Note: the PDK is modified. The flow below ran on ASAP7 with modified .lib files, in which the cells' delays, pin capacitances and power were randomly rescaled. The results are therefore not those of the original ASAP7. The other PDK files (.lef, .gds, wire RC) are unchanged.

===== src/rtl/counter_defs.sv =====
// ---------------------------------------------------------------------------
// counter_defs
// Shared encodings for the counter family. The direction and boundary
// controls are plain 1-bit inputs, so these constants name their levels
// rather than defining enum types.
//   MODE_UP / MODE_DOWN : levels of the direction input
//   SAT_ON  / SAT_WRAP  : levels of the boundary-behaviour input
//   COUNTER_MAX_WIDTH   : widest counter any variant supports
// ---------------------------------------------------------------------------
package counter_defs;

   localparam logic MODE_UP   = 1'b1;
   localparam logic MODE_DOWN = 1'b0;
   localparam logic SAT_ON    = 1'b1;
   localparam logic SAT_WRAP  = 1'b0;

   localparam int COUNTER_MAX_WIDTH = 16;

endpackage : counter_defs


===== src/rtl/updown_next.sv =====
// ---------------------------------------------------------------------------
// updown_next
// Combinational next-state function of a modulo-(MAX+1) up/down counter.
// It computes the value the counter takes if it steps. Hold, load and preset
// are decided by the caller.
//   count_i      : current count
//   mode_i       : direction (MODE_UP / MODE_DOWN)
//   sat_i        : boundary behaviour (SAT_ON / SAT_WRAP)
//   next_count_o : count after one step
//   wrap_evt_o   : the step crosses the MAX<->0 boundary
// ---------------------------------------------------------------------------
module updown_next
   import counter_defs::*;
#(
   parameter int WIDTH = 4,
   parameter int MAX   = 9
) (
   input  logic [WIDTH-1:0] count_i,
   input  logic             mode_i,
   input  logic             sat_i,
   output logic [WIDTH-1:0] next_count_o,
   output logic             wrap_evt_o
);

   localparam logic [WIDTH-1:0] MAX_V  = WIDTH'(MAX);
   localparam logic [WIDTH-1:0] ZERO_V = '0;
   localparam logic [WIDTH-1:0] ONE_V  = WIDTH'(1);

   always_comb begin
      next_count_o = count_i;
      wrap_evt_o   = 1'b0;
      if (mode_i == MODE_UP) begin
         // ">=" rather than "==" so that an out-of-range value can never
         // step further away from the legal range.
         if (count_i >= MAX_V) begin
            if (sat_i == SAT_WRAP) begin
               next_count_o = ZERO_V;
               wrap_evt_o   = 1'b1;
            end else begin
               next_count_o = MAX_V;
            end
         end else begin
            next_count_o = count_i + ONE_V;
         end
      end else begin
         if (count_i == ZERO_V) begin
            if (sat_i == SAT_WRAP) begin
               next_count_o = MAX_V;
               wrap_evt_o   = 1'b1;
            end else begin
               next_count_o = ZERO_V;
            end
         end else if (count_i > MAX_V) begin
            next_count_o = MAX_V;
         end else begin
            next_count_o = count_i - ONE_V;
         end
      end
   end

endmodule : updown_next


===== src/rtl/updown_counter_param.sv =====
// ---------------------------------------------------------------------------
// updown_counter_param
// Parametrised up/down counter with asynchronous clear, synchronous preset
// and clamped load, wrap or saturate at the boundaries, and a combinational
// terminal count for cascading stages.
// Parameters:
//   WIDTH       : counter width, 1..16
//   MAX         : terminal count, 1..2^WIDTH-1
//   RESET_VALUE : value forced by clear, 0..MAX
// Ports:
//   clk    : rising-edge clock
//   clear  : asynchronous active-high clear (count=RESET_VALUE, wrap=0)
//   enable : count enable / cascade input from the lower stage's tc
//   mode   : 1 = up, 0 = down
//   sat    : 1 = saturate, 0 = wrap
//   preset : synchronous load of MAX (beats load)
//   load   : synchronous load of din, clamped to MAX
//   din    : load value
//   count  : registered count
//   tc     : combinational terminal count
//   wrap   : registered one-cycle rollover pulse
// ---------------------------------------------------------------------------
module updown_counter_param
   import counter_defs::*;
#(
   parameter int WIDTH       = 4,
   parameter int MAX         = 9,
   parameter int RESET_VALUE = 0
) (
   input  logic             clk,
   input  logic             clear,
   input  logic             enable,
   input  logic             mode,
   input  logic             sat,
   input  logic             preset,
   input  logic             load,
   input  logic [WIDTH-1:0] din,
   output logic [WIDTH-1:0] count,
   output logic             tc,
   output logic             wrap
);

   // Reject illegal parameter combinations at elaboration.
   if ((WIDTH < 1) || (WIDTH > COUNTER_MAX_WIDTH) ||
       (MAX < 1) || (MAX > ((1 << WIDTH) - 1)) ||
       (RESET_VALUE < 0) || (RESET_VALUE > MAX)) begin : g_param_error
      $error("updown_counter_param: illegal WIDTH/MAX/RESET_VALUE combination");
   end

   localparam logic [WIDTH-1:0] MAX_V   = WIDTH'(MAX);
   localparam logic [WIDTH-1:0] RESET_V = WIDTH'(RESET_VALUE);
   localparam logic [WIDTH-1:0] ZERO_V  = '0;

   logic [WIDTH-1:0] count_q, count_d;
   logic             wrap_q,  wrap_d;
   logic [WIDTH-1:0] step_count;
   logic             step_wrap;

   updown_next #(
      .WIDTH (WIDTH),
      .MAX   (MAX)
   ) u_next (
      .count_i      (count_q),
      .mode_i       (mode),
      .sat_i        (sat),
      .next_count_o (step_count),
      .wrap_evt_o   (step_wrap)
   );

   // Load/preset mux. Only an enabled step can raise the wrap pulse.
   always_comb begin
      count_d = count_q;
      wrap_d  = 1'b0;
      if (preset) begin
         count_d = MAX_V;
      end else if (load) begin
         count_d = (din > MAX_V) ? MAX_V : din;
      end else if (enable) begin
         count_d = step_count;
         wrap_d  = step_wrap;
      end
   end

   always_ff @(posedge clk or posedge clear) begin
      if (clear) begin
         count_q <= RESET_V;
         wrap_q  <= 1'b0;
      end else begin
         count_q <= count_d;
         wrap_q  <= wrap_d;
      end
   end

   // tc looks only at enable, direction and count so that a chain of stages
   // ripples combinationally within one cycle.
   assign tc = enable & (((mode == MODE_UP)   && (count_q == MAX_V)) ||
                         ((mode == MODE_DOWN) && (count_q == ZERO_V)));

   assign count = count_q;
   assign wrap  = wrap_q;

endmodule : updown_counter_param


===== config.mk =====
export PLATFORM = asap7
export DESIGN_NAME = updown_counter_param
export DESIGN_NICKNAME = d
export VERILOG_FILES = /design/src/rtl/counter_defs.sv /design/src/rtl/updown_next.sv /design/src/rtl/updown_counter_param.sv
export SDC_FILE = /design/constraint.sdc
export NUM_CORES = 1
export LEC_CHECK = 0
export BUFFER_PORTS_ARGS = -buffer_cell BUFx2_ASAP7_75t_R
export CAP_MARGIN = 20
export CORE_UTILIZATION = 45
export CORNER = WC
export CTS_CLUSTER_SIZE = 25
export DETAILED_ROUTE_END_ITERATION = 6
export MAX_ROUTING_LAYER = M5
export PLACE_DENSITY_LB_ADDON = 0.05
export SYNTH_ARGS = -nofsm -noshare
export SYNTH_HDL_FRONTEND = slang
export SYNTH_SLANG_ARGS = --single-unit
export WC_NLDM_LIB_FILES = /design/modified/asap7sc7p5t_AO_RVT_SS_nldm_211120.lib /design/modified/asap7sc7p5t_INVBUF_RVT_SS_nldm_220122.lib /design/modified/asap7sc7p5t_OA_RVT_SS_nldm_211120.lib /design/modified/asap7sc7p5t_SIMPLE_RVT_SS_nldm_211120.lib /design/modified/asap7sc7p5t_SEQ_RVT_SS_nldm_220123.lib

===== constraint.sdc =====
# times in ps, capacitances in fF
create_clock -name clk -period 320 [get_ports clk]
set_clock_uncertainty 20 [all_clocks]
set_input_delay 64 -clock clk [delete_from_list [all_inputs] [get_ports clk]]
set_output_delay 64 -clock clk [all_outputs]
set_load 1 [all_outputs]

===== asap7_excerpts/config.mk =====
# Excerpt of asap7/config.mk
# The design's config.mk overrides what is set with ?=.
export DONT_USE_CELLS          = *x1p*_ASAP7* *xp*_ASAP7*
export DONT_USE_CELLS          += SDF* ICG*
export PLACE_DENSITY ?= 0.60
export MIN_ROUTING_LAYER       ?= M2
export MIN_CLK_ROUTING_LAYER   ?= M4
export MAX_ROUTING_LAYER       ?= M7

===== asap7_excerpts/tech.lef =====
# Excerpt of asap7/lef/asap7_tech_1x_201209.lef
LAYER M1
  TYPE ROUTING ;
  DIRECTION VERTICAL ;
  PITCH 0.036 ;
  WIDTH 0.018 ;
END M1
LAYER M2
  TYPE ROUTING ;
  DIRECTION HORIZONTAL ;
  WIDTH 0.018 ;
  PITCH 0.045 0.036 ;
END M2
LAYER M3
  TYPE ROUTING ;
  DIRECTION VERTICAL ;
  PITCH 0.036 ;
  WIDTH 0.018 ;
END M3
LAYER M4
  TYPE ROUTING ;
  DIRECTION HORIZONTAL ;
  PITCH 0.048 ;
  WIDTH 0.024 ;
END M4
LAYER M5
  TYPE ROUTING ;
  DIRECTION VERTICAL ;
  PITCH 0.048 ;
  WIDTH 0.024 ;
END M5
LAYER M6
  TYPE ROUTING ;
  DIRECTION HORIZONTAL ;
  PITCH 0.064 ;
  WIDTH 0.032 ;
END M6
LAYER M7
  TYPE ROUTING ;
  DIRECTION VERTICAL ;
  PITCH 0.064 ;
  WIDTH 0.032 ;
  TYPE ROUTING ;
  DIRECTION VERTICAL ;
END M7
# Excerpt of asap7/lef/asap7sc7p5t_28_R_1x_220121a.lef
SITE asap7sc7p5t
  CLASS CORE ;
  SIZE 0.054 BY 0.270 ;
END asap7sc7p5t

===== asap7_excerpts/setRC.tcl =====
# Excerpt of asap7/setRC.tcl
# kohm/um and fF/um, for estimates until the routed wires are extracted.
set_layer_rc -layer M2 -resistance 4.62311E-02 -capacitance 1.84542E-01
set_layer_rc -layer M3 -resistance 3.63251E-02 -capacitance 1.53955E-01
set_layer_rc -layer M4 -resistance 2.03083E-02 -capacitance 1.89434E-01
set_layer_rc -layer M5 -resistance 1.93005E-02 -capacitance 1.71593E-01
set_layer_rc -layer M6 -resistance 1.18619E-02 -capacitance 1.76146E-01
set_layer_rc -layer M7 -resistance 1.25311E-02 -capacitance 1.47030E-01
set_wire_rc -signal -resistance 3.23151E-02 -capacitance 1.73323E-01
set_wire_rc -clock -resistance 5.13971E-02 -capacitance 1.44549E-01

===== asap7_excerpts/modified/cells.lib =====
/* modified .lib: these are not the original PDK's values */
/* Excerpt of the modified library that the flow read. It holds, for a selection of cell families,
   the type with the most instances after synthesis of run 1. It also covers part of the worst setup
   path after synthesis of run 1. Some of that path's arcs have their delay table, with only the
   index points near the path's slews and loads. Where several tables fit an arc's edges, the
   slowest sets its delay; tables that set no delay on this path are left out. Further tables are
   examples, with their first few index points only. All files have the units and conditions of the
   first. Other cells, attributes and tables are omitted. */
/* /design/modified/asap7sc7p5t_AO_RVT_SS_nldm_211120.lib (modified) */
library (asap7sc7p5t_AO_RVT_SS_nldm_211120) {
  delay_model : table_lookup;
  capacitive_load_unit (1,ff);
  leakage_power_unit : "1pW";
  time_unit : "1ps";
  voltage_unit : "1V";
  nom_voltage : 0.63;
  lu_table_template (delay_template_7x7_x1) {
    variable_1 : input_net_transition;
    variable_2 : total_output_net_capacitance;
  }
  cell (AO21x1_ASAP7_75t_R) {
    area : 0.08748;
    leakage_power () {
      value : 1244.54;
    }
    pin (Y) {
      direction : output;
      function : "(A1 * A2) + (B)";
    }
    pin (A1) {
      direction : input;
      capacitance : 0.514506;
    }
    pin (A2) {
      direction : input;
      capacitance : 0.528252;
    }
    pin (B) {
      direction : input;
      capacitance : 0.529141;
    }
  }
  cell (AOI22x1_ASAP7_75t_R) {
    area : 0.1458;
    pin (Y) {
      direction : output;
      function : "(!A1 * !B1) + (!A1 * !B2) + (!A2 * !B1) + (!A2 * !B2)";
      timing () {
        related_pin : "B1";
        timing_sense : negative_unate;
        timing_type : combinational;
        when : "(!A1 * A2 * B2)";
        cell_rise (delay_template_7x7_x1) {
          index_1 ("20, 40");
          index_2 ("0.72, 1.44, 2.88");
          values ( \
            "13.2846, 16.0738, 21.574", \
            "16.1027, 19.1197, 24.6515" \
          );
        }
      }
    }
    pin (A1) {
      direction : input;
      capacitance : 0.987656;
    }
    pin (A2) {
      direction : input;
      capacitance : 1.12209;
    }
    pin (B1) {
      direction : input;
      capacitance : 0.901128;
    }
    pin (B2) {
      direction : input;
      capacitance : 1.03835;
    }
  }
}
/* /design/modified/asap7sc7p5t_INVBUF_RVT_SS_nldm_220122.lib (modified) */
library (asap7sc7p5t_INVBUF_RVT_SS_nldm_211120) {
  lu_table_template (delay_template_7x7_x1) {
    variable_1 : input_net_transition;
    variable_2 : total_output_net_capacitance;
  }
  power_lut_template (power_template_7x7_x1) {
    variable_1 : input_transition_time;
    variable_2 : total_output_net_capacitance;
  }
  cell (BUFx12f_ASAP7_75t_R) {
    area : 0.26244;
    leakage_power () {
      value : 5997.16;
    }
    pin (Y) {
      direction : output;
      function : "A";
      internal_power () {
        related_pin : "A";
        rise_power (power_template_7x7_x1) {
          index_1 ("5, 10");
          index_2 ("5.76, 11.52, 23.04");
          values ( \
            "1.03771, 1.07864, 1.11503", \
            "1.02491, 1.0654, 1.10308" \
          );
        }
      }
    }
    pin (A) {
      direction : input;
      capacitance : 1.89294;
    }
  }
  cell (BUFx3_ASAP7_75t_R) {
    area : 0.08748;
    pin (Y) {
      direction : output;
      function : "A";
      timing () {
        related_pin : "A";
        timing_sense : positive_unate;
        timing_type : combinational;
        cell_fall (delay_template_7x7_x1) {
          index_1 ("40, 80");
          index_2 ("2.88, 5.76");
          values ( \
            "31.5146, 35.9414", \
            "40.0301, 44.6507" \
          );
        }
      }
    }
    pin (A) {
      direction : input;
      capacitance : 0.511305;
    }
  }
  cell (INVx1_ASAP7_75t_R) {
    area : 0.04374;
    leakage_power () {
      value : 396.008;
    }
    pin (Y) {
      direction : output;
      function : "!A";
      timing () {
        related_pin : "A";
        timing_sense : negative_unate;
        timing_type : combinational;
        cell_rise (delay_template_7x7_x1) {
          index_1 ("5, 10");
          index_2 ("0.72, 1.44, 2.88");
          values ( \
            "8.44563, 12.4298, 20.2969", \
            "9.94968, 13.9613, 21.8374" \
          );
        }
      }
    }
    pin (A) {
      direction : input;
      capacitance : 0.463013;
    }
  }
}
/* /design/modified/asap7sc7p5t_OA_RVT_SS_nldm_211120.lib (modified) */
library (asap7sc7p5t_OA_RVT_SS_nldm_211120) {
  lu_table_template (delay_template_7x7_x1) {
    variable_1 : input_net_transition;
    variable_2 : total_output_net_capacitance;
  }
  cell (OA211x2_ASAP7_75t_R) {
    area : 0.11664;
    leakage_power () {
      value : 1481.52;
    }
    pin (Y) {
      direction : output;
      function : "(A1 * B * C) + (A2 * B * C)";
      timing () {
        related_pin : "C";
        timing_sense : positive_unate;
        timing_type : combinational;
        when : "(A1 * A2 * B)";
        cell_fall (delay_template_7x7_x1) {
          index_1 ("10, 20");
          index_2 ("1.44, 2.88, 5.76");
          values ( \
            "43.8047, 48.6416, 56.229", \
            "46.397, 51.2419, 58.792" \
          );
        }
      }
    }
    pin (A1) {
      direction : input;
      capacitance : 0.447993;
    }
    pin (A2) {
      direction : input;
      capacitance : 0.476589;
    }
    pin (B) {
      direction : input;
      capacitance : 0.361293;
    }
    pin (C) {
      direction : input;
      capacitance : 0.371404;
    }
  }
}
/* /design/modified/asap7sc7p5t_SIMPLE_RVT_SS_nldm_211120.lib (modified) */
library (asap7sc7p5t_SIMPLE_RVT_SS_nldm_211120) {
  lu_table_template (delay_template_7x7_x1) {
    variable_1 : input_net_transition;
    variable_2 : total_output_net_capacitance;
  }
  power_lut_template (power_template_7x7_x1) {
    variable_1 : input_transition_time;
    variable_2 : total_output_net_capacitance;
  }
  cell (AND3x1_ASAP7_75t_R) {
    area : 0.08748;
    leakage_power () {
      value : 844.368;
    }
    pin (Y) {
      direction : output;
      function : "(A * B * C)";
      timing () {
        related_pin : "A";
        timing_sense : positive_unate;
        timing_type : combinational;
        cell_rise (delay_template_7x7_x1) {
          index_1 ("5, 10, 20");
          index_2 ("0.72, 1.44");
          values ( \
            "22.6541, 26.7752", \
            "23.5092, 27.606", \
            "25.4694, 29.5782" \
          );
        }
      }
      internal_power () {
        related_pin : "C";
        rise_power (power_template_7x7_x1) {
          index_1 ("5, 10, 20");
          index_2 ("0.72, 1.44, 2.88");
          values ( \
            "0.100156, 0.103878, 0.107705", \
            "0.0977658, 0.101405, 0.105228", \
            "0.0944363, 0.0978451, 0.101586" \
          );
        }
      }
    }
    pin (A) {
      direction : input;
      capacitance : 0.565128;
    }
    pin (B) {
      direction : input;
      capacitance : 0.526467;
    }
    pin (C) {
      direction : input;
      capacitance : 0.525653;
    }
  }
  cell (NAND2x1_ASAP7_75t_R) {
    area : 0.08748;
    leakage_power () {
      value : 734.328;
    }
    pin (Y) {
      direction : output;
      function : "(!A) + (!B)";
      timing () {
        related_pin : "A";
        timing_sense : negative_unate;
        timing_type : combinational;
        cell_rise (delay_template_7x7_x1) {
          index_1 ("5, 10");
          index_2 ("0.72, 1.44, 2.88");
          values ( \
            "13.8885, 18.2924, 26.9145", \
            "15.414, 19.8557, 28.5137" \
          );
        }
      }
    }
    pin (A) {
      direction : input;
      capacitance : 0.758417;
    }
    pin (B) {
      direction : input;
      capacitance : 0.758044;
    }
  }
  cell (OR3x1_ASAP7_75t_R) {
    area : 0.08748;
    leakage_power () {
      value : 1093.58;
    }
    pin (Y) {
      direction : output;
      function : "(A) + (B) + (C)";
      timing () {
        related_pin : "C";
        timing_sense : positive_unate;
        timing_type : combinational;
        cell_fall (delay_template_7x7_x1) {
          index_1 ("10, 20, 40, 80");
          index_2 ("0.72, 1.44");
          values ( \
            "47.383, 53.2996", \
            "49.5301, 55.4376", \
            "53.4588, 59.3592", \
            "59.7719, 65.9031" \
          );
        }
      }
    }
    pin (A) {
      direction : input;
      capacitance : 0.560163;
    }
    pin (B) {
      direction : input;
      capacitance : 0.521121;
    }
    pin (C) {
      direction : input;
      capacitance : 0.521652;
    }
  }
  cell (TIEHIx1_ASAP7_75t_R) {
    area : 0.04374;
    leakage_power () {
      value : 0.993098;
    }
    pin (H) {
      direction : output;
      function : "1";
    }
  }
  cell (XNOR2x2_ASAP7_75t_R) {
    area : 0.16038;
    leakage_power () {
      value : 2787.97;
    }
    pin (Y) {
      direction : output;
      function : "(A * B) + (!A * !B)";
      timing () {
        related_pin : "A";
        timing_sense : positive_unate;
        timing_type : combinational;
        when : "B";
        cell_rise (delay_template_7x7_x1) {
          index_1 ("5, 10");
          index_2 ("1.44, 2.88, 5.76");
          values ( \
            "26.103, 30.9203, 39.2438", \
            "27.1863, 32.0053, 40.3296" \
          );
        }
      }
    }
    pin (A) {
      direction : input;
      capacitance : 0.631534;
    }
    pin (B) {
      direction : input;
      capacitance : 0.601154;
    }
  }
}
/* /design/modified/asap7sc7p5t_SEQ_RVT_SS_nldm_220123.lib (modified) */
library (asap7sc7p5t_SEQ_RVT_SS_nldm_220123) {
  lu_table_template (delay_template_7x7) {
    variable_1 : input_net_transition;
    variable_2 : total_output_net_capacitance;
  }
  power_lut_template (passive_power_template_7x1) {
    variable_1 : input_transition_time;
  }
  cell (DFFASRHQNx1_ASAP7_75t_R) {
    area : 0.37908;
    leakage_power () {
      value : 1962.15;
    }
    pin (QN) {
      direction : output;
      function : "IQN";
      timing () {
        related_pin : "CLK";
        timing_sense : non_unate;
        timing_type : rising_edge;
        cell_fall (delay_template_7x7) {
          index_1 ("5, 10, 20");
          index_2 ("0.72, 1.44, 2.88");
          values ( \
            "59.4555, 66.3768, 76.8816", \
            "60.8113, 67.7482, 78.255", \
            "63.5505, 70.47, 80.9804" \
          );
        }
      }
    }
    pin (CLK) {
      direction : input;
      capacitance : 0.381904;
      internal_power () {
        when : "(!D * !RESETN * !SETN * !QN)";
        rise_power (passive_power_template_7x1) {
          index_1 ("5, 10, 20");
          values ( \
            "0.37996, 0.377146, 0.372689" \
          );
        }
      }
    }
    pin (D) {
      direction : input;
      capacitance : 0.464474;
    }
    pin (RESETN) {
      direction : input;
      capacitance : 0.619542;
    }
    pin (SETN) {
      direction : input;
      capacitance : 0.903241;
    }
    ff (IQN,IQNN) {
      clear : "!SETN";
      clocked_on : "CLK";
      next_state : "!D";
      preset : "!RESETN";
    }
  }
}

The following results are with the modified .lib, not the original.
## Yosys cells after proc, flatten, opt, wreduce, memory -nomap -nowiden

Cells that the tools add are included.

- $add $sub $neg: 2
- Order comparisons: 3
- Eq/ne operators: 1
- Multiplexer cells: 17
- Bitwise operators: 2
- Reductions and logical operators: 5

Operators by type and width:

| operator | number |
|---|---|
| $mux 4 | 10 |
| $gt 4x4->1 const B | 2 |
| $mux 1 | 7 |
| $add 4x1->4 const B | 1 |
| $eq 4x4->1 const B | 1 |
| $ge 4x4->1 const B | 1 |
| $logic_not 4->1 | 1 |
| $sub 4x1->4 const B | 1 |
| $reduce_bool 3->1 | 1 |
| $logic_and 1x1->1 | 2 |
| $and 1x1->1 | 1 |
| $logic_or 1x1->1 | 1 |
| $not 1->1 | 1 |

- Register bits: 5
- Output and inout bits: 6
- Word-level logic and storage cells: 32

## Depth between registers and ports, before layout

Gate-level depths: netlist of run 1.

- Depth in word-level cells: 7
- Depth in mapped cells: 7

## Cells and area by module

A second synthesis of run 1 with hierarchy kept.

- Cell total of the unflattened synthesis: 75
- Area, all modules: 8.427 sq um

Modules (own cells, without submodules):

| module | instances | cells each | area each (sq um) |
|---|---|---|---|
| updown_counter_param | 1 | 39 | 4.651 |
| updown_next | 1 | 36 | 3.776 |

## Worst setup path before layout of run 1

OpenSTA, ideal clock, no wires.

- Path kind: flip-flop to flip-flop
- Start: register count_q[3] (netlist: count[3])
- End: register count_q[0] (netlist: count[0])
- Library setup time: 25.4 ps
- Arrival time: 260.7 ps
- Required time: 274.6 ps
- Path slack: 13.8 ps
- Cell stages (with the launch flop): 6
- Path buffers: 1
- Period minus slack after synthesis: 306.2 ps
- Cells stage by stage: DFFASRHQNx1 -> BUFx3 -> OR3x1 -> OA211x2 -> OR3x1 -> AOI22x1

- Longest elaborated chain between the ends: 7
- Elaborated cells on any way between the ends: 10
- Classes of those cells: order compare: 2; mux: 7; reduce/logical: 1

RTL lines:

| what | line | source |
|---|---|---|
| start, declared | updown_counter_param.sv:54 | `logic [WIDTH-1:0] count_q, count_d;` |
| start signal, assigned | updown_counter_param.sv:89 | `count_q <= count_d;` |
| $gt 4x4->1 | updown_next.sv:53 | `end else if (count_i > MAX_V) begin` |
| $mux 4 | updown_next.sv:53 |  |
| $mux 4 | updown_next.sv:46 | `if (count_i == ZERO_V) begin` |
| $mux 4 (*) | updown_next.sv:32 | `if (mode_i == MODE_UP) begin` |
| $mux 4 (*) | updown_counter_param.sv:78 | `end else if (enable) begin` |
| $mux 4 (*) | updown_counter_param.sv:76 | `end else if (load) begin` |
| $mux 4 (*) | updown_counter_param.sv:74 | `if (preset) begin` |

Mark *: on every way between the ends. The rest lies on a longest branch, timed or not. The select of a mux whose other input is x is not followed.
A chain may end at the register's enable or synchronous reset.

## Worst setup path in the final report of run 1

- Start: register count_q[1] (netlist: count[1])
- End: output tc

- Longest elaborated chain between the ends: 4
- Elaborated cells on any way between the ends: 6
- Classes of those cells: eq/ne: 1; bitwise: 1; reduce/logical: 4

RTL lines:

| what | line | source |
|---|---|---|
| $eq 4x4->1 or $logic_not 4->1 (tied branches) | updown_counter_param.sv:96, updown_counter_param.sv:97 |  |
| $logic_and 1x1->1 (on tied branches) | updown_counter_param.sv:96, updown_counter_param.sv:97 |  |
| $logic_or 1x1->1 (*) | updown_counter_param.sv:96 | `assign tc = enable & (((mode == MODE_UP) && (count_q == MAX_V)) \|\|` |
| $and 1x1->1 (*) | updown_counter_param.sv:96 |  |
| end, declared | updown_counter_param.sv:39 | `output logic tc,` |

Mark *: on every way between the ends. The rest lies on a longest branch, timed or not.

## Use of the excerpt's cells after synthesis of run 1

Cells by type:

| library cell | number | total area (sq um) |
|---|---|---|
| AND3x1 | 8 | 0.700 |
| INVx1 | 8 | 0.350 |
| OR3x1 | 7 | 0.612 |
| DFFASRHQNx1 | 5 | 1.895 |
| AO21x1 | 5 | 0.437 |
| OA211x2 | 4 | 0.467 |
| BUFx12f | 3 | 0.787 |
| NAND2x1 | 3 | 0.262 |
| AOI22x1 | 2 | 0.292 |
| XNOR2x2 | 1 | 0.160 |
| BUFx3 | 1 | 0.087 |
| TIEHIx1 | 1 | 0.044 |
| types not in the excerpt (13) | 24 | 2.581 |
| total | 72 | 8.675 |

## Cell delays on the worst setup path before layout of run 1

OpenSTA, ideal clock, no wires.

- Path kind: flip-flop to flip-flop
- Clock arrival at the launching flip-flop: 0.0 ps

Arcs:

| library cell | arc | edges | input transition (ps) | load (fF) | cell delay (ps) |
|---|---|---|---|---|---|
| DFFASRHQNx1 | CLK -> QN | rise -> fall | 0.0 | 2.54 | 73.0 |
| BUFx3 | A -> Y | fall -> fall | 41.8 | 5.59 | 36.1 |
| OR3x1 | C -> Y | fall -> fall | 20.5 | 0.36 | 46.7 |
| OA211x2 | C -> Y | fall -> fall | 16.4 | 0.52 | 42.4 |
| OR3x1 | C -> Y | fall -> fall | 15.2 | 0.90 | 50.0 |
| AOI22x1 | B1 -> Y | fall -> rise | 22.1 | 0.46 | 12.6 |

- Arrival time: 260.7 ps
- Required time: 274.6 ps
- Path slack: 13.8 ps

The following results are with the modified .lib, not the original.
==> out/summary.txt, run 1 <==
Psw: 0.0163 mW
Most used DFF post-synth: DFFASRHQNx1
DR DRC count: 0
Max Cap Violations: 0
synthesized flop and latch total: 5
fmax: 3.24 GHz
Clock Latency Late Sink: 38 ps
Ports: 17
n_diodes: 0
RSZ-0062 raised after global routing: false
Pre-antenna DRT Iters: 2
gr usage total: 7.63%
FF+latch area: 1.90 um2
fraction of power spent switching nets: 25.3%
antenna viol nets, final: 0
Fin. Hold Viols: 0
# setup viols final: 0
Mean Syn Cell Area: 0.120 um2
reg2reg setup slack: 20 ps
Root Driver: BUFx2
Worst Setup Slack, final: 11.1 ps
layout cell share with drive strength beyond 1: 43.8%
post-route cell area: 10.7 um2
Synth cell types: 25
Slew headroom: 81.2%
clock transition at the registers of the reported paths: 14 ps
Die Height: 6.39 um
critical path, cell by cell: BUFx3 -> AND3x1 -> OA21x2 -> BUFx2
Comb pwr share: 38.0%
Critical Path Source Type: flip-flop
sum of buffers and inverters on the critical path: 2
Least-Margin Pin Slew: 60.2 ps
clock power share: 28.5%
first-pass GRT wire length: 311 um
setup slack after placement: 20.3 ps
Netlist Area Pre-Place: 8.68 um2
Cell Pwr Density: 6070 nW/um2
critical path's largest stage delay: 81 ps
total die area: 40.8 um2
final global-route overflow total: 0
row count: 15
Hold Path Class: in2async
asr flop ratio synth: 100%
core area: 17.5 um2
IO buf count: 16
CTS tree: built
Flop pwr share: 33.5%
Layout area overhead: 22.9%
area of the multi-input gates: 5.04 um2
largest net degree at the start of global routing: 9
Ys Warns: 1
vias in the first global route: 710
Fillers: 114
Max Slew Vio Count: 0
clk sink count: 5
post-route setup TNS: 0 ps
Crit-path slowest cell: DFFASRHQNx1
Largest delay share family, worst path: flip-flops
CTS Buffer Depth: 2
RePlAce Congestion: 0.533
Initial Util: 49.6%
routed vias: 752
top fanout value on the critical path: 7
nets: 108
final worst-path cycle share: 96.5%
Worst EP arrival: 225 ps
Detailed Route WL: 183 um
hold_ws: 20.6 ps
cells after synthesis: 72
VDD IR max: 1640 uV
H-tree levels: 1
Overall Power: 0.0647 mW
chip width: 6.39 um
P_int: 0.0483 mW
Post-DP Area: 10.3 um2
sequential share of the synthesized area: 21.8%
CP required: 236 ps
status: finished, final reports clean
DR vias/cell: 5.97
crit path time final: 309 ps
Worst Setup End Kind: output port
starting DRC count in detailed routing: 14
total CTS buffers: 3
Avg WL per Cell: 1.45 um
Setup Crit Path Kind: reg2out
Lkg Pwr: 69.0 nW
dpl hpwl: 148 um
==> power by group through the flow <==
stage                     clock network [mW]  logic, mW  registers, mW
final                                 0.0184     0.0246         0.0217
after global routing                  0.0196     0.0256         0.0217
after CTS                             0.0186     0.0245         0.0217
after detailed placement                   0     0.0237         0.0223
after global placement                     0     0.0237         0.0222
after floorplan                            0     0.0212         0.0218
==> synth_stat cells, drive strengths merged (3+ instances only) <==
library cell	instances	area, um2
AND3	8	0.700
AND4	3	0.306
AO21	5	0.437
BUF	7	1.14
DFFASRHQN	5	1.90
INV	11	0.554
NAND2	3	0.262
OA21	3	0.306
OA211	4	0.467
OR3	7	0.612
OR4	3	0.306
==> stage by stage <==
step,utilization [%],cells
after floorplan,-,76
after global placement,58.8,121
after detailed placement,58.8,121
after CTS,60.9,126
after global routing,60.9,126
final,60.9,126
==> layout make-up <==
type / count / area share [%]
Tap cell: 30 / 8.21
Tie cell: 5 / 2.05
Multi-Input combinational cell: 48 / 47.3
Inverter: 11 / 5.20
Sequential cell: 5 / 17.8
Timing Repair Buffer: 23 / 16.7
Clock buffer: 4 / 2.74
==> what timing repair did <==
item | CTS | global route
resized for setup | 0 | 0
endpoints found under the setup margin | 1 | 0
hold buffers | 0 | 0
setup buffers | 1 | 0
==> worst register-to-register path, delay by kind of cell, from the launching register on <==
kind	cells	stage delay, ps
simple gates	3	114
compound gates	2	55
buf+inv	1	28
flops	1	62
==> kinds of logic (layout without fill, tap and decap cells) <==
logic type,count (synthesis),after routing,share of synthesized area (%)
compound gates,19,19,24.4
xor+xnor,1,1,1.85
buf+inv,18,38,19.5
flops,5,5,21.8
other cells,1,5,0.504
simple gates,28,28,31.9
==> flip-flops by register name, summed over array words and instances, names as in the netlist <==
| name | count |
|---|---|
| count | 4 |
| wrap | 1 |
==> layer usage <==
layer / part of all wire, % / wire [um] / vias up / track usage (%)
M3: 48 / 88 / 55 / 11.2
M4: 7.7 / 14 / 9 / 0.816
M7: 0 / 0 / - / -
M6: 0 / 0 / 0 / -
M1: - / - / 299 / -
M2: 39 / 72 / 389 / 13.9
M5: 3.8 / 7 / 0 / 2.71
==> worst paths after layout <==
path | startpoint | to | cells after the start
setup / recovery | count[1] | tc | 4
hold / removal | clear | count[3] | 2
setup reg to reg | count[0] | count[3] | 6
hold reg to reg | count[0] | count[0] | 2
max in group asynchronous | clear | count[2] | 2
min in group clk | preset | count[0] | 3
==> layout by cell type, fill, tap and decap left out <==
cell type,instances
OR2x2,2
AND3x1,8
XNOR2x2,1
AO32x1,2
INVx1,8
OR3x1,7
AND5x1,1
DFFASRHQNx1,5
AND4x1,3
TIEHIx1,5
OA211x2,4
BUFx3,7
BUFx2,20
NAND3x2,1
AO21x1,5
INVx3,2
OA22x2,1
OA21x2,3
AOI22x1,2
OR4x1,3
INVx2,1
NAND2x1,3
AOI21x1,2
Note: power is estimated with default switching activity, not from simulation.
==> inputs of run 2 (changes only) <==
--- a/config.mk
+++ b/config.mk
@@ -7,2 +7,3 @@
 export LEC_CHECK = 0
+export ABC_AREA = 1
 export BUFFER_PORTS_ARGS = -buffer_cell BUFx2_ASAP7_75t_R
==> constraint.sdc (replaced) <==
# times in ps, capacitances in fF
create_clock -name clk -period 320 [get_ports clk]
set_clock_uncertainty 20 [all_clocks]
set_input_delay 0 -clock clk [delete_from_list [all_inputs] [get_ports clk]]
set_output_delay 0 -clock clk [all_outputs]
set_load 1 [all_outputs]
The following results are with the modified .lib, not the original.
==> run 2 against run 1 <==
Sequential share of layout area is 3.8 points lower. Largest cell class unchanged. Non-clock buffer count rose by 18. Die area grew 11%. Sequential power up 14%.
==> out/summary.txt, run 2 <==
status: finished, final reports clean
Ys Warns: 1
area of the multi-input gates: 6.34 um2
Die Height: 6.74 um
Hold EP: count[3]
placed cell count: 134
core area: 21.6 um2
Min-Delay Path Depth: 4
Ports: 17
Initial Util: 46.8%
ranking of synthesized cells by area: DFFASRHQNx1, AOI21x1, NAND2x1, OAI21x1, BUFx12f
post-route insts no fill: 162
fraction of power spent switching nets: 29.4%
gr usage total: 8.43%
sequential share of the synthesized area: 18.8%
largest net degree at the start of global routing: 14
# setup viols final: 0
IO buf count: 16
hold_ws: 1.44 ps
reg2reg setup slack: 26 ps
post-route setup TNS: 0 ps
count leader, synth: AOI21x1
max reg flops: 4
routed vias: 875
RSZ-0062 raised after global routing: false
Synth top area share: 18.8%
CTS tree: built
Most used DFF post-synth: DFFASRHQNx1
final worst-path cycle share: 91.7%
Synth top cells by count: AOI21x1, INVx1, NAND2x1
Root Driver: BUFx2
starting DRC count in detailed routing: 3
layout cell share with drive strength beyond 1: 50.0%
Clock Latency Late Sink: 39 ps
Flop pwr share: 33.1%
cells after synthesis: 85
crit path from: count[0]
CP required: 318 ps
H-tree levels: 1
Fin. Hold Viols: 0
DR vias/cell: 5.40
worst r2r dst: count[0]
Post-DP Area: 11.5 um2
dpl hpwl: 149 um
clock power share: 24.6%
asr flop ratio synth: 100%
Fillers: 130
vias in the first global route: 874
top fanout value on the critical path: 9
Comb pwr share: 42.3%
antenna viol nets, final: 0
Worst EP arrival: 291 ps
Layout area overhead: 34.4%
DR DRC count: 0
Worst Setup Slack, final: 26.4 ps
Setup Crit Path Kind: reg2reg
Cell Pwr Density: 5520 nW/um2
crit path time final: 294 ps
CTS Buffer Depth: 2
commonest non-fill, non-tap cell in the layout: BUFx2
Lkg Pwr: 83.7 nW
Max Cap Violations: 0
fmax: 3.41 GHz
Worst Setup End Kind: flip-flop
nets: 140
total CTS buffers: 3
n_diodes: 0
Overall Power: 0.0748 mW
clock transition at the registers of the reported paths: 14 ps
Pre-antenna DRT Iters: 2
post-route cell area: 13.6 um2
clk sink count: 5
chip width: 6.74 um
Least-Margin Pin Slew: 109 ps
Hold Path Class: in2reg
setup slack after placement: 56.0 ps
most frequent cells in the layout: BUFx2, AOI21x1, INVx1
total die area: 45.4 um2
P_int: 0.0527 mW
FF+latch area: 1.90 um2
FF-to-FF path depth: 7
Max Slew Vio Count: 0
Synth cell types: 26
largest area contributor in the synthesized netlist: DFFASRHQNx1
Detailed Route WL: 201 um
row count: 17
Slew headroom: 65.9%
Avg WL per Cell: 1.24 um
Mean Syn Cell Area: 0.119 um2
hold_sp: preset
RePlAce Congestion: 0.520
worst r2r src: count[0]
first-pass GRT wire length: 356 um
Layout Utilization: 62.9%
synthesized flop and latch total: 5
Psw: 0.0220 mW
final global-route overflow total: 0
VDD IR max: 2630 uV
Netlist Area Pre-Place: 10.1 um2
Critical Path Source Type: flip-flop
==> run 2: cell count changes after synthesis, sizes merged, moves of 6 or more <==
cell | before | now
NOR2 | 0 | 8
OR3 | 7 | 0
AOI21 | 2 | 12
NAND2 | 3 | 9
==> run 2: worst max-delay path by stage <==
stage,end,slack (ps),depth (start not counted)
2_1_floorplan,count[3],92,7
3_3_place_gp,count[3],58,6
3_5_place_dp,count[3],56,6
4_1_cts,count[0],26,7
5_1_grt,count[0],16,7
6_report,count[0],26,7
==> run 2: area by class of cell <==
cell class,instances,share of cell area (%)
Clock buffer,4,2.15
Inverter,16,6.02
Multi-Input combinational cell,57,46.8
Sequential cell,5,14.0
Tap cell,34,7.31
Tie cell,5,1.61
Timing Repair Buffer,41,22.2
==> run 2: worst max-delay path, cell delays in order, from the launching register on <==
cell and delay, ps:
DFFASRHQNx1 106, NAND2x2 46, NOR3x1 21, OAI21x1 18, AOI21x1 10, BUFx2 23, NOR2x2 9, BUFx2 18
==> run 2: cells by family (layout without fill, tap and decap cells) <==
family                    count (synthesis)  in the layout  synth area share (%)
DFF                                       5              5                  18.8
AOI/OAI and AO/OA                        26             26                  29.8
xor gates and xnor gates                  1              1                  1.73
other                                     1              5                 0.434
buffers and inverters                    22             61                  17.9
and+or+nand+nor                          30             30                  31.4
==> run 2: routing by layer <==
layer	vias up	wire length (um)	share of wire (%)	global-route usage (%)
M1	350	-	-	-
M2	473	74	37	13.4
M3	40	106	53	13.8
M4	12	10	5.0	0.875
M5	0	9	4.5	3.18
M6	0	0	0	-
M7	-	0	0	-
==> run 2: timing repair <==
action,4_1_cts,5_1_grt
setup buffers,0,0
hold buffers,24,0
resized for setup,0,0
endpoints found under the hold margin,10,0
==> run 2: power by group through the flow <==
stage          logic, mW  clock network, mW  registers (mW)
2_1_floorplan     0.0270                  0          0.0222
3_3_place_gp      0.0263                  0          0.0250
3_5_place_dp      0.0264                  0          0.0251
4_1_cts           0.0316             0.0182          0.0248
5_1_grt           0.0333             0.0191          0.0249
6_report          0.0317             0.0184          0.0247
==> inputs of run 3 (changes only) <==
REMOVE_ABC_BUFFERS = 1   (was not set)
The following results are with the modified .lib, not the original.
==> run 3 against run 2 <==
Die area is the same. Cell count is the same. Clock power is essentially flat. Via count shrank 5.9%. Utilization shrank 0.068 points. Hold slack gained 3.3 ps. Combinational power shrank 2%. Non-clock buffer count is the same. Power shrank 0.76%. Register-to-register slack is essentially flat. Global-route usage shrank 0.46 points. First-iteration DRC count grew to 4.3 times the previous value. Highest routed layer unchanged.
==> out/summary.txt, run 3 (same netlist as run 2, synthesis figures left out) <==
routed wl M3: 101 um
M4 wire length: 14 um
nets: 140
DR vias/cell: 5.08
Detailed Route WL: 191 um
core area: 21.6 um2
Avg WL per Cell: 1.18 um
Fillers: 122
Max Cap Violations: 0
final worst-path cycle share: 91.6%
Slew headroom: 64.9%
postcts setup bufs: 0
fmax: 3.41 GHz
most frequent CP cell: BUFx2
Least-Margin Pin Slew: 112 ps
post-cts repair resize count: 0
total CTS buffers: 3
RePlAce Congestion: 0.500
reg2reg setup slack: 27 ps
gr usage total: 7.97%
starting DRC count in detailed routing: 13
n_diodes: 0
critical path's largest stage delay: 107 ps
Cell Pwr Density: 5480 nW/um2
DR DRC count: 0
hold buffers post-CTS: 25
Max Slew Vio Count: 0
clock transition at the registers of the reported paths: 13 ps
clk sink count: 5
first-pass GRT wire length: 352 um
Die Height: 6.74 um
Critical Path Source Type: flip-flop
CTS tree: built
Min-Delay Path Depth: 4
row count: 17
crit path time final: 293 ps
RSZ-0062 raised after global routing: false
Layout area overhead: 34.3%
max reg flops: 4
commonest non-fill, non-tap cell in the layout: BUFx2
vias in the first global route: 860
chip width: 6.74 um
FF-to-FF path depth: 7
Setup Crit Path Kind: reg2reg
Clock Latency Late Sink: 38 ps
Worst Setup End Kind: flip-flop
Pre-antenna DRT Iters: 2
post-route setup TNS: 0 ps
dpl hpwl: 144 um
largest net degree at the start of global routing: 14
placed cell count: 133
most frequent cells in the layout: BUFx2, AOI21x1, INVx1
worst r2r dst: count[0]
# setup viols final: 0
total die area: 45.4 um2
worst r2r src: count[2]
Largest delay share family, worst path: flip-flops
post-route insts no fill: 162
CTS Buffer Depth: 2
Fin. Hold Viols: 0
Hold Path Class: in2reg
antenna viol nets, final: 0
H-tree levels: 1
Initial Util: 46.8%
routed vias: 823
top fanout value on the critical path: 9
Ports: 17
Crit-path slowest cell: DFFASRHQNx1
Worst EP arrival: 289 ps
Root Driver: BUFx2
CP required: 316 ps
layout cell share with drive strength beyond 1: 50.0%
sum of buffers and inverters on the critical path: 2
WL M2: 67 um
Hold EP: count[2]
status: finished, final reports clean
final global-route overflow total: 0
critical path, cell by cell: NAND2x2 -> NOR3x1 -> OAI21x1 -> AOI21x1 -> BUFx2 -> NOR2x2 -> BUFx2
hold_sp: load
VDD IR max: 1970 uV
Lkg Pwr: 83.2 nW
IO buf count: 16
[run 3: stage by stage]
step                power (mW)  setup slack (ps)  instance area (um2)  hold WS, ps  utilization [%]
floorplan               0.0437              73.6                 9.27        -27.6                -
global route            0.0768              14.6                 13.5         6.54             62.8
CTS                     0.0742              25.4                 13.5         3.43             62.8
global placement        0.0509              61.6                 11.4        -4.89             53.0
detailed placement      0.0508              60.2                 11.4        -5.03             53.0
finish                  0.0742              27.0                 13.5         4.71             62.8
[run 3: where the power goes]
| part | internal, mW | switching (mW) |
|---|---|---|
| clock network | 0.0131 | 0.00514 |
| registers | 0.0214 | 0.00339 |
| logic | 0.0180 | 0.0131 |
| total | 0.0525 | 0.0216 |
[run 3: worst max path at each step]
stage	cells after the start	from	end
finish	7	count[2]	count[0]
global route	5	count[0]	tc
CTS	5	count[0]	tc
detailed placement	6	count[0]	count[3]
global placement	6	count[0]	count[3]
floorplan	6	count[0]	count[3]
[run 3: layout make-up]
type	instances	area (um2)	area share, %
clock buffer	4	0.292	2.15
inverter	16	0.816	6.03
timing repair buffer	41	2.99	22.1
sequential	5	1.90	14.0
multi-input combinational	57	6.34	46.8
tap	34	0.991	7.32
tie	5	0.219	1.61
[run 3: per-layer routing]
layer / part of all wire [%] / GRT usage [%]
M2: 35 / 12.8
M3: 53 / 13.1
M4: 7.3 / 0.875
M5: 4.2 / 2.69
M6: 0 / -
M7: 0 / -
[run 3: tightest hold or removal path: cells and delay by family]
kind,cells,cell delay [ps]
buf+inv,2,55
compound gates,2,22
